File: config.mk
export PLATFORM = ihp-sg13g2
export DESIGN_NAME = multicycle_ctrl
export DESIGN_NICKNAME = d
export VERILOG_FILES = /design/src/rtl/multicycle_ctrl_pkg.sv /design/src/rtl/multicycle_ctrl_wait_timer.sv /design/src/rtl/multicycle_ctrl.sv
export SDC_FILE = /design/constraint.sdc
export NUM_CORES = 1
export LEC_CHECK = 0
export BUFFER_PORTS_ARGS = -buffer_cell sg13g2_buf_2
export CORE_AREA = 24 24 87 90
export CTS_BUF_LIST = sg13g2_buf_16
export DETAILED_ROUTE_END_ITERATION = 6
export DIE_AREA = 0 0 111 114
export PLACE_DENSITY = 0.74
export REMOVE_ABC_BUFFERS = 1
export SLEW_MARGIN = 0
export SYNTH_ARGS = -nofsm -noshare
export SYNTH_HDL_FRONTEND = slang
export SYNTH_SLANG_ARGS = --single-unit
File: constraint.sdc
create_clock -name clk -period 1.5 [get_ports clk]
set_input_delay 0.075 -clock clk [delete_from_list [all_inputs] [get_ports clk]]
set_output_delay 0.075 -clock clk [all_outputs]
set_load 0.01 [all_outputs]
File: src/rtl/multicycle_ctrl_pkg.sv
// Shared definitions for the multicycle controller: state encoding, opcode
// constants, pc_sel codes and an opcode classifier used by the FSM.
// The datapath can import this package to stay consistent with the controller.
package multicycle_ctrl_pkg;

  // State encoding; the numeric values are also visible on state_o.
  typedef enum logic [3:0] {
    ST_FETCH   = 4'd0,
    ST_DECODE  = 4'd1,
    ST_EXECUTE = 4'd2,
    ST_MEMORY  = 4'd3,
    ST_WRITEBK = 4'd4,
    ST_CONTROL = 4'd5,
    ST_HALT    = 4'd6,
    ST_TRAP    = 4'd7
  } state_e;

  // Opcode map (5-bit base encoding)
  localparam logic [4:0] OP_ALU_LAST = 5'b01001;  // 00000..01001 are ALU ops
  localparam logic [4:0] OP_LOAD     = 5'b01010;
  localparam logic [4:0] OP_STORE    = 5'b01011;
  localparam logic [4:0] OP_NOP      = 5'b01100;
  localparam logic [4:0] OP_JMP      = 5'b01101;
  localparam logic [4:0] OP_BEQ      = 5'b01110;
  localparam logic [4:0] OP_BNE      = 5'b01111;
  localparam logic [4:0] OP_CALL     = 5'b10000;
  localparam logic [4:0] OP_RET      = 5'b10001;
  localparam logic [4:0] OP_HALT     = 5'b11111;

  // pc_sel codes
  localparam logic [1:0] PC_SEL_NEXT   = 2'b00;  // PC+1
  localparam logic [1:0] PC_SEL_JUMP   = 2'b01;  // jump / call target
  localparam logic [1:0] PC_SEL_BRANCH = 2'b10;  // branch target
  localparam logic [1:0] PC_SEL_RETURN = 2'b11;  // return address

  localparam int WAIT_CNT_W = 8;

  typedef enum logic [2:0] {
    CLS_ALU,
    CLS_LOAD,
    CLS_STORE,
    CLS_NOP,
    CLS_CTRL,
    CLS_HALT,
    CLS_ILLEGAL
  } op_class_e;

  // Opcode is passed zero-extended to 32 bits so the classifier works for
  // any OPCODE_W >= 5.
  function automatic op_class_e classify(input logic [31:0] op);
    op_class_e cls;
    if (op <= 32'(OP_ALU_LAST))        cls = CLS_ALU;
    else if (op == 32'(OP_LOAD))       cls = CLS_LOAD;
    else if (op == 32'(OP_STORE))      cls = CLS_STORE;
    else if (op == 32'(OP_NOP))        cls = CLS_NOP;
    else if (op <= 32'(OP_RET))        cls = CLS_CTRL;   // JMP..RET
    else if (op == 32'(OP_HALT))       cls = CLS_HALT;
    else                               cls = CLS_ILLEGAL;
    return cls;
  endfunction

endpackage

File: src/rtl/multicycle_ctrl_wait_timer.sv
// ctrl_wait_timer: memory wait-state counter with timeout compare.
// Ports:
//   clk, reset : clock and synchronous active-high reset
//   clear      : restart the count (asserted when the FSM changes state)
//   waiting    : FSM is in a memory-wait state and mem_ready is low
//   timeout    : count has reached WAIT_MAX while still waiting
module ctrl_wait_timer
  import multicycle_ctrl_pkg::*;
#(
  parameter int WAIT_MAX = 15  // legal range 1..255
) (
  input  logic clk,
  input  logic reset,
  input  logic clear,
  input  logic waiting,
  output logic timeout
);

  logic [WAIT_CNT_W-1:0] count_reg;

  // Clear wins over increment: the cycle that leaves a wait state (including
  // the timeout cycle itself) must leave the counter at zero for the next
  // wait state.
  always_ff @(posedge clk) begin
    if (reset) begin
      count_reg <= '0;
    end else if (clear) begin
      count_reg <= '0;
    end else if (waiting) begin
      count_reg <= count_reg + WAIT_CNT_W'(1);
    end
  end

  assign timeout = waiting && (count_reg == WAIT_CNT_W'(WAIT_MAX));

endmodule

File: src/rtl/multicycle_ctrl.sv
// multicycle_ctrl: control FSM for a multicycle CPU.
// Ports:
//   clk, reset            : clock, synchronous active-high reset
//   opcode                : IR opcode, stable from DECODE until next FETCH
//   mem_ready             : memory completes the current access this cycle
//   zero_flag             : ALU zero result, used by BEQ/BNE in CONTROL
//   mem_read, mem_write   : memory strobes
//   reg_write, load_IR    : register file / IR write enables
//   pc_enable, pc_sel     : PC update enable and source select
//   ALU_op                : ALU operation (opcode during EXECUTE, else 0)
//   halted, trap, bus_err : sticky status (bus_err = trap caused by timeout)
//   state_o               : debug state code
module multicycle_ctrl
  import multicycle_ctrl_pkg::*;
#(
  parameter int OPCODE_W = 5,
  parameter int PC_SEL_W = 2,
  parameter int WAIT_MAX = 15
) (
  input  logic                clk,
  input  logic                reset,
  input  logic [OPCODE_W-1:0] opcode,
  input  logic                mem_ready,
  input  logic                zero_flag,
  output logic                mem_read,
  output logic                mem_write,
  output logic                reg_write,
  output logic                load_IR,
  output logic                pc_enable,
  output logic [OPCODE_W-1:0] ALU_op,
  output logic [PC_SEL_W-1:0] pc_sel,
  output logic                halted,
  output logic                trap,
  output logic                bus_err,
  output logic [3:0]          state_o
);

  state_e    state_reg, state_next;
  logic      bus_err_reg, bus_err_next;
  op_class_e op_class;
  logic      mem_wait;
  logic      wait_timeout;
  logic      timer_clear;
  logic [31:0] opcode_ext;

  assign opcode_ext = 32'(opcode);
  assign op_class   = classify(opcode_ext);

  // Only FETCH and MEMORY wait on memory; MEMORY is only reached by LOAD/STORE.
  assign mem_wait    = ((state_reg == ST_FETCH) || (state_reg == ST_MEMORY)) && !mem_ready;
  // Any state change restarts the counter, which covers entry to FETCH/MEMORY.
  assign timer_clear = (state_next != state_reg);

  ctrl_wait_timer #(
    .WAIT_MAX (WAIT_MAX)
  ) u_wait_timer (
    .clk     (clk),
    .reset   (reset),
    .clear   (timer_clear),
    .waiting (mem_wait),
    .timeout (wait_timeout)
  );

  // State register
  always_ff @(posedge clk) begin
    if (reset) begin
      state_reg   <= ST_FETCH;
      bus_err_reg <= 1'b0;
    end else begin
      state_reg   <= state_next;
      bus_err_reg <= bus_err_next;
    end
  end

  // Next-state logic
  always_comb begin
    state_next   = state_reg;
    bus_err_next = bus_err_reg;
    case (state_reg)
      ST_FETCH: begin
        if (mem_ready) begin
          state_next = ST_DECODE;
        end else if (wait_timeout) begin
          state_next   = ST_TRAP;
          bus_err_next = 1'b1;
        end
      end
      ST_DECODE: begin
        case (op_class)
          CLS_HALT:    state_next = ST_HALT;
          CLS_ILLEGAL: state_next = ST_TRAP;
          default:     state_next = ST_EXECUTE;
        endcase
      end
      ST_EXECUTE: begin
        case (op_class)
          CLS_LOAD, CLS_STORE: state_next = ST_MEMORY;
          CLS_CTRL:            state_next = ST_CONTROL;
          CLS_NOP:             state_next = ST_FETCH;
          default:             state_next = ST_WRITEBK;
        endcase
      end
      ST_MEMORY: begin
        // A ready in the timeout cycle still completes the access normally.
        if (mem_ready) begin
          state_next = (op_class == CLS_LOAD) ? ST_WRITEBK : ST_FETCH;
        end else if (wait_timeout) begin
          state_next   = ST_TRAP;
          bus_err_next = 1'b1;
        end
      end
      ST_WRITEBK: state_next = ST_FETCH;
      ST_CONTROL: state_next = ST_FETCH;
      ST_HALT:    state_next = ST_HALT;
      ST_TRAP:    state_next = ST_TRAP;
      default:    state_next = ST_FETCH;
    endcase
  end

  // Output decode. While reset is asserted the outputs already show the
  // FETCH idle pattern so downstream logic never sees a stale strobe.
  always_comb begin
    mem_read  = 1'b0;
    mem_write = 1'b0;
    reg_write = 1'b0;
    load_IR   = 1'b0;
    pc_enable = 1'b0;
    pc_sel    = PC_SEL_W'(PC_SEL_NEXT);
    ALU_op    = '0;
    halted    = 1'b0;
    trap      = 1'b0;
    if (reset) begin
      mem_read = 1'b1;
    end else begin
      case (state_reg)
        ST_FETCH: begin
          mem_read = 1'b1;
          if (mem_ready) begin
            load_IR   = 1'b1;
            pc_enable = 1'b1;
            pc_sel    = PC_SEL_W'(PC_SEL_NEXT);
          end
        end
        ST_EXECUTE: ALU_op = opcode;
        ST_MEMORY: begin
          if (op_class == CLS_LOAD) mem_read  = 1'b1;
          else                      mem_write = 1'b1;
        end
        ST_WRITEBK: reg_write = 1'b1;
        ST_CONTROL: begin
          if ((opcode_ext == 32'(OP_JMP)) || (opcode_ext == 32'(OP_CALL))) begin
            pc_enable = 1'b1;
            pc_sel    = PC_SEL_W'(PC_SEL_JUMP);
          end else if (opcode_ext == 32'(OP_RET)) begin
            pc_enable = 1'b1;
            pc_sel    = PC_SEL_W'(PC_SEL_RETURN);
          end else if (((opcode_ext == 32'(OP_BEQ)) && zero_flag) ||
                       ((opcode_ext == 32'(OP_BNE)) && !zero_flag)) begin
            pc_enable = 1'b1;
            pc_sel    = PC_SEL_W'(PC_SEL_BRANCH);
          end
        end
        ST_HALT: halted = 1'b1;
        ST_TRAP: trap   = 1'b1;
        default: ;
      endcase
    end
  end

  assign bus_err = bus_err_reg && !reset;
  assign state_o = reset ? 4'(ST_FETCH) : 4'(state_reg);

endmodule

; ---- Yosys cells after proc, flatten, opt, wreduce, memory -nomap -nowiden
; Index checks and enable logic that the tools add are counted.
[classes]
n_mux = 41
n_addsub = 1
reduce_logical = 16
eq_ne = 24
n_bitwise = 1
mul = 0
div = 0
order_cmp = 2
shift = 0
[ops]
columns = operator, count
row1 = "5-bit by 4-bit equality test with 1-bit output, second input constant", 6
row2 = 4-bit one-hot mux with 6 select lines, 1
row3 = 1-bit 2-to-1 mux, 18
row4 = "4-bit by 3-bit equality test with 1-bit output, second input constant", 4
row5 = 4-bit 2-to-1 mux, 4
row6 = "5-bit equality test, second input constant", 3
row7 = 3-bit 2-to-1 mux, 5
row8 = 2-bit 2-to-1 mux, 7
row9 = 5-bit 2-to-1 mux, 2
row10 = "3-bit equality test, second input constant", 3
row11 = 3-bit one-hot mux with 3 select lines, 1
row12 = "8-bit by 1-bit adder with 8-bit output, second input constant", 1
row13 = "4-bit by 2-bit equality test with 1-bit output, second input constant", 2
row14 = "8-bit by 4-bit equality test with 1-bit output, second input constant", 1
row15 = "3-bit by 2-bit equality test with 1-bit output, second input constant", 2
row16 = 3-bit one-hot mux with 2 select lines, 1
row17 = 2-bit OR reduction, 3
row18 = "5-bit by 4-bit <= comparator with 1-bit output, second input constant", 1
row19 = "5-bit <= comparator, second input constant", 1
row20 = 1-bit logical AND, 5
row21 = "4-bit by 1-bit equality test with 1-bit output, second input constant", 1
row22 = 4-bit zero test, 1
row23 = 4-bit != test, 1
row24 = 1-bit one-hot mux with 2 select lines, 2
row25 = 5 further kinds, 9
[word_totals]
out_inout_bits = 19
memories = 0
wordCells = 88
mem_bits_rw = 0
latch_bits = 0
mem_bits_ro = 0
ff_bits = 13

; ---- Logic depth before layout (Yosys ltp)
; Gate-level depths: netlist of the first run.
[logic_depth]
depth_word = 13
ltp_mapped = 7
ltp_nobuf = 5

; ---- Modules after synthesis
; From an unflattened synthesis of the first run, not the netlist that was laid out.
[hier_totals]
hier_cells = 141
area_unflattened_um2 = 1874.1
[modules_own_cells]
columns = mod, area_per_inst_um2, instances, cells_per_inst, seq_area_each_um2
row1 = multicycle_ctrl, 1128.4, 1, 99, 196.0
row2 = ctrl_wait_timer, 745.7, 1, 42, 391.9

; ---- Worst setup path after synthesis of the first run
; No wires, ideal clock.
[synth_timing]
path_kind = register -> register
startpoint = register state_reg[0]
endpoint = register u_wait_timer.count_reg[7]
setup_time_ns = 0.127
setup_slack_ns = 0.453
arrival_ns = 0.920
required_time_ns = 1.373
stages_incl_launch_ff = 8
period_less_slack_ns = 1.047
path_cell_list = dfrbpq_1 > buf_8 > nand2_1 > nor4_2 > a21o_1 > nand4_1 > buf_4 > nor3_2
[synth_via]
elab_chain_cells = 9
word_cells_on_any_way = 15
cone_classes = eq/ne: 6 / mux: 4 / reduce/logical: 5
[synth_rtl]
columns = item, line_no
row1 = from (decl), multicycle_ctrl.sv:38  ; state_e state_reg, state_next;
row2 = from (signal assigned), multicycle_ctrl.sv:70  ; state_reg <= state_next;
row3 = 4-bit by 2-bit equality test with 1-bit output or 4-bit zero test (tied branches), "multicycle_ctrl.sv:50, multicycle_ctrl.sv:79"
row4 = 1-bit logical OR, multicycle_ctrl.sv:50  ; assign mem_wait = ((state_reg == ST_FETCH) || (state_reg == ST_MEMORY)) && !mem_ready;
row5 = 1-bit logical AND, multicycle_ctrl.sv:50
row6 = 1-bit logical AND, multicycle_ctrl_wait_timer.sv:34  ; assign timeout = waiting && (count_reg == WAIT_CNT_W'(WAIT_MAX));
row7 = 4-bit 2-to-1 mux, "multicycle_ctrl.sv:83, multicycle_ctrl.sv:107"
row8 = 4-bit 2-to-1 mux (on tied branches), "multicycle_ctrl.sv:105, multicycle_ctrl.sv:81"
row9 = 4-bit one-hot mux with 6 select lines, multicycle_ctrl.sv:79  ; case (state_reg)
row10 = 4-bit != test, multicycle_ctrl.sv:52  ; assign timer_clear = (state_next != state_reg);
row11 = 2-bit OR reduction (no source line), --
row12 = to (signal assigned), multicycle_ctrl_wait_timer.sv:30  ; count_reg <= count_reg + WAIT_CNT_W'(1);
row13 = to (decl), multicycle_ctrl_wait_timer.sv:19  ; logic [WAIT_CNT_W-1:0] count_reg;
; Several ways; a longest one is shown, not always the timed one.
; A chain may end at the register's enable or synchronous reset.

; ---- Final worst setup path of the first run
[layout_timing]
startpoint = register state_reg[0]
endpoint = register u_wait_timer.count_reg[0]
; Same word-level chain as after synthesis.

==> out/results.ini, run 1 <==
[status]
status = finished clean

[die]
io_pins = 28
taps = 0
die_area_um2 = 12700
die_y_um = 114
start_util = 0.506
rows = 16
die_x_um = 111
core_area_um2 = 3800

[timing]
fmax_mhz = 754
worst_slew_pin_slew_ps = 257
drv_fanout = 0
finalCriticalPeriod_ps = 1330
tns_ps = 0
fin_skew_ps = 0.833
slew_viol_final = 0
rsz0062_at_grt = no
finalSetupViolCount = 0
whs_ps = 141
slew_headroom = 0.898
period_share = 0.884
hold_violations = 0
setup_ws_ps = 174

[cts]
cts-buffers-inserted = 3
clock_latency_ps = 120
ctsHoldBuffers = 0
cts_setup_buffers = 0
cts_resized = 0
htree_levels = 1
cts_tree = done
cts_max_path_buffers = 2
clk_pin_slew_ps = 20
root_buffer = buf_16
cts_sinks = 12

[layout]
largest_reg_flops = 8
diodes = 0
final_nets = 186
multi_input_area_um2 = 1140
fillers = 200
seqCellArea_um2 = 588
stdcell_count = 175
drive_gt1_frac = 0.246
area_growth_pct = 19.2

[routing]
wirelength_um = 3940
drtPass1Iterations = 4
wl_per_cell_um = 22.5
num_vias = 1046
drc = 0
drtAntennaViolNets = 0
via_per_inst = 5.98
drtIter0Drc = 150

[power]
p_clk_frac = 0.349
p_comb_frac = 0.214
sw_frac_of_total = 0.231
vdd_ir_drop_max_mv = 5.66
switching_power_uw = 251
powerDensity_nw_per_um2 = 474
leakage_nw = 108
p_int_uw = 837
p_total_mw = 1.09
seq_power_share = 0.437

[critical_path]
cpMaxStageDelayCell = or4_1
slowest_delay_ps = 360
criticalPathCategory = reg -> reg
crit_fanout = 8
end_kind = flop
worstPathCellList = xor2_1 > nor2_1 > nor2b_1 > or4_1 > nor3_2
crit_required_ps = 1480
cp_data_arrival_time_ps = 1310
path_buf_inv = 0
cp_top_family = simple AND/OR/NAND/NOR gates
cp-start-kind = flop

[synth]
ys.warnings.count = 1
syn_area_um2 = 1930
synth.area.top_cells = dfrbpq_1 31%, nor3_2 7.6%, nor2_1 6.4%, xor2_1 5.3%, buf_8 4.9%
yosys.area.top_type = dfrbpq_1
ys_ff_latch = 12
synth_common_cells = 17 x nor2_1, 12 x dfrbpq_1, 11 x nand2_1, 9 x nor3_2, 7 x xor2_1
synth_top_cell_area_share = 0.305
yosysSeqAreaShare = 0.305
yosysMostFrequentCell = nor2_1
ys_dominant_reg_cell = dfrbpq_1
synth.avg_cell_area_um2 = 14.3
synthCells = 135
synth_cell_type_count = 34

[placement]
gp_congestion = 0.510
io_buffers = 26
placed_cells = 172
hpwl_um = 3220
place_ws_ps = 206

[min_path]
hold_class = in -> reg

[global_route]
grt_pass1_wl_um = 6450
grt_max_degree = 9
grt_antenna_before_repair = 0
gr-total-overflow = 0
grt_pass1_vias = 1068
grt_usage = 0.0452

[flow_run]
maxCapViolCount = 0

==> placed cells by master (no fill, tap or decap), types with 2 or more instances in the layout <==
master and instances:
nand3_1 2, nor4_1 6, buf_1 9, nor2b_1 4
nor3_2 9, buf_16 3, inv_1 5, xnor2_1 3
o21ai_1 4, nor3_1 5, nand2_1 11, a21oi_1 5
a21o_1 2, nand2b_1 3, or2_1 2, xor2_1 7
dfrbpq_1 12, tiehi 12, nor4_2 2, a221oi_1 2
or4_1 2, nor2_1 17, and4_1 3, buf_2 26
nand4_1 5, and2_1 6, a22oi_1 2
==> final cells by class <==
type	instances	share of cell area
multi-input combinational	106	0.497
sequential	12	0.256
timing repair buffer	35	0.131
clock buffer	3	0.0593
tie	13	0.0411
inverter	6	0.0150
==> layer usage <==
layer,wire length [um],vias to the layer above,track usage,part of all wire
Metal1,-,542,-,-
Metal2,2330,485,0.123,0.59
Metal3,1560,19,0.0654,0.39
Metal4,49,0,0,0.012
Metal5,0,-,0,0
==> kinds of logic after synthesis <==
family,count (synthesis),synth area share
buf+inv,15,0.0943
compound gates,15,0.0820
other cells,2,0.00754
flops,12,0.305
simple gates,81,0.435
xor+xnor,10,0.0754
==> worst paths after layout <==
check / startpoint / to / slack, ps / depth (start not counted)
setup / recovery: state_reg[0] / u_wait_timer.count_reg[0] / 170 / 5
hold / removal: reset / state_reg[0] / 140 / 2
setup reg to reg: state_reg[0] / u_wait_timer.count_reg[0] / 170 / 5
hold reg to reg: bus_err_reg / bus_err_reg / 300 / 2
==> metrics by stage <==
stage,util,cell area [um^2]
6_report,0.604,2300
5_1_grt,0.604,2300
4_1_cts,0.604,2300
3_5_place_dp,0.568,2160
3_3_place_gp,0.568,2160
2_1_floorplan,-,1860
==> power by group through the flow <==
stage	sequential (mW)	clock [mW]	combinational [mW]
after floorplan	0.482	0	0.139
after global placement	0.477	0	0.223
after detailed placement	0.478	0	0.229
after CTS	0.475	0.382	0.232
after global routing	0.478	0.394	0.261
final	0.475	0.380	0.233
Power figures use the tool's default switching activity.
==> inputs of run 2 (changes only) <==
--- a/constraint.sdc
+++ b/constraint.sdc
@@ -3,2 +3,2 @@
 set_output_delay 0.075 -clock clk [all_outputs]
-set_load 0.01 [all_outputs]
+set_load 0.1 [all_outputs]
==> out/results.ini, run 2 (same netlist as run 1, synthesis figures left out) <==
[timing]
period_share = 0.875
finalSetupViolCount = 0
tns_ps = 0
fmax_mhz = 762
drv_fanout = 0
rsz0062_at_grt = no
hold_violations = 0
worst_slew_pin_slew_ps = 245
finalCriticalPeriod_ps = 1310
fin_skew_ps = 0.761
slew_headroom = 0.902
slew_viol_final = 0
setup_ws_ps = 187

[layout]
area_growth_pct = 19.2
final_common_cell = buf_2
stdcell_count = 175
final_cell_mix = 26 x buf_2, 17 x nor2_1, 12 x dfrbpq_1, 12 x tiehi, 11 x nand2_1
final_nets = 186
diodes = 0
fillers = 217
largest_reg_flops = 8
drive_gt1_frac = 0.246

[critical_path]
criticalPathCategory = reg -> reg
timing.rr.end = u_wait_timer.count_reg[2]
crit_fanout = 8
ff2ff_setup_slack_ps = 190
r2r_cells = 5
cp_data_arrival_time_ps = 1300
worstSetupStartpoint = state_reg[0]
endpoint = u_wait_timer.count_reg[2]
crit_required_ps = 1490
r2r-start = state_reg[0]
end_kind = flop
cp-start-kind = flop

[cts]
clock_latency_ps = 120
cts-buffers-inserted = 3
root_buffer = buf_16
ctsHoldBuffers = 0
cts_setup_buffers = 0
clk_pin_slew_ps = 20
cts_sinks = 12
htree_levels = 1
cts_resized = 0
cts_max_path_buffers = 2
cts_tree = done

[routing]
drtIter0Drc = 104
drc = 0
wl_metal2_um = 2350
via_per_inst = 6.21
metal3_length_um = 1680
metal4WireLength_um = 142
drtAntennaViolNets = 0
drtPass1Iterations = 4
wirelength_um = 4180
num_vias = 1087
wl_per_cell_um = 23.9

[global_route]
grt_pass1_wl_um = 6410
grt_antenna_before_repair = 0
grt_pass1_vias = 1027
gr-total-overflow = 0
grt_max_degree = 9
grt_usage = 0.0457

[placement]
place_ws_ps = 219
placed_cells = 172
gp_congestion = 0.510
hpwl_um = 3510
io_buffers = 26

[die]
die_y_um = 114
die_x_um = 111
taps = 0
io_pins = 28
die_area_um2 = 12700
core_area_um2 = 3800
rows = 16
start_util = 0.506

[flow_run]
maxCapViolCount = 0

[power]
vdd_ir_drop_max_mv = 6.60
leakage_nw = 104
powerDensity_nw_per_um2 = 515

[status]
status = finished clean

[min_path]
hold_class = in -> reg

-- run 2: per-stage QoR --
step / total power, mW / hold WS (ps) / utilization / instance area, um^2
2_1_floorplan: 0.715 / 128 / - / 1860
3_3_place_gp: 0.795 / 268 / 0.568 / 2160
3_5_place_dp: 0.803 / 269 / 0.568 / 2160
4_1_cts: 1.18 / 142 / 0.604 / 2300
5_1_grt: 1.22 / 152 / 0.604 / 2300
6_report: 1.18 / 154 / 0.604 / 2300
-- run 2: layout make-up --
| type | count | area [um^2] | area share |
|---|---|---|---|
| sequential | 12 | 588 | 0.256 |
| multi-input combinational | 106 | 1140 | 0.497 |
| tie | 13 | 94.3 | 0.0411 |
| inverter | 6 | 34.5 | 0.0150 |
| clock buffer | 3 | 136 | 0.0593 |
| timing repair buffer | 35 | 301 | 0.131 |
-- run 2: critical path: stages (launching register included) --
cell and delay (ps):
dfrbpq_1 280, xor2_1 210, nor2_1 100, nor2b_1 110, or4_1 350, nor3_2 120
-- run 2: routing by layer --
layer | share of wire | global-route usage
Metal4 | 0.034 | 0
Metal3 | 0.40 | 0.0654
Metal2 | 0.56 | 0.126
Metal5 | 0 | 0
-- run 2: worst min path at each step --
| stage | cells past startpoint | startpoint | end | slack [ps] |
|---|---|---|---|---|
| 4_1_cts | 2 | reset | state_reg[0] | 140 |
| 3_3_place_gp | 2 | reset | state_reg[1] | 270 |
| 2_1_floorplan | 1 | reset | state_reg[0] | 130 |
| 5_1_grt | 2 | reset | state_reg[0] | 150 |
| 6_report | 2 | reset | state_reg[0] | 150 |
| 3_5_place_dp | 2 | reset | state_reg[0] | 270 |
-- run 2: power breakdown --
group	internal [mW]	switching, mW
registers	0.459	0.0187
clock network	0.291	0.0867
logic	0.0887	0.238
total	0.838	0.343
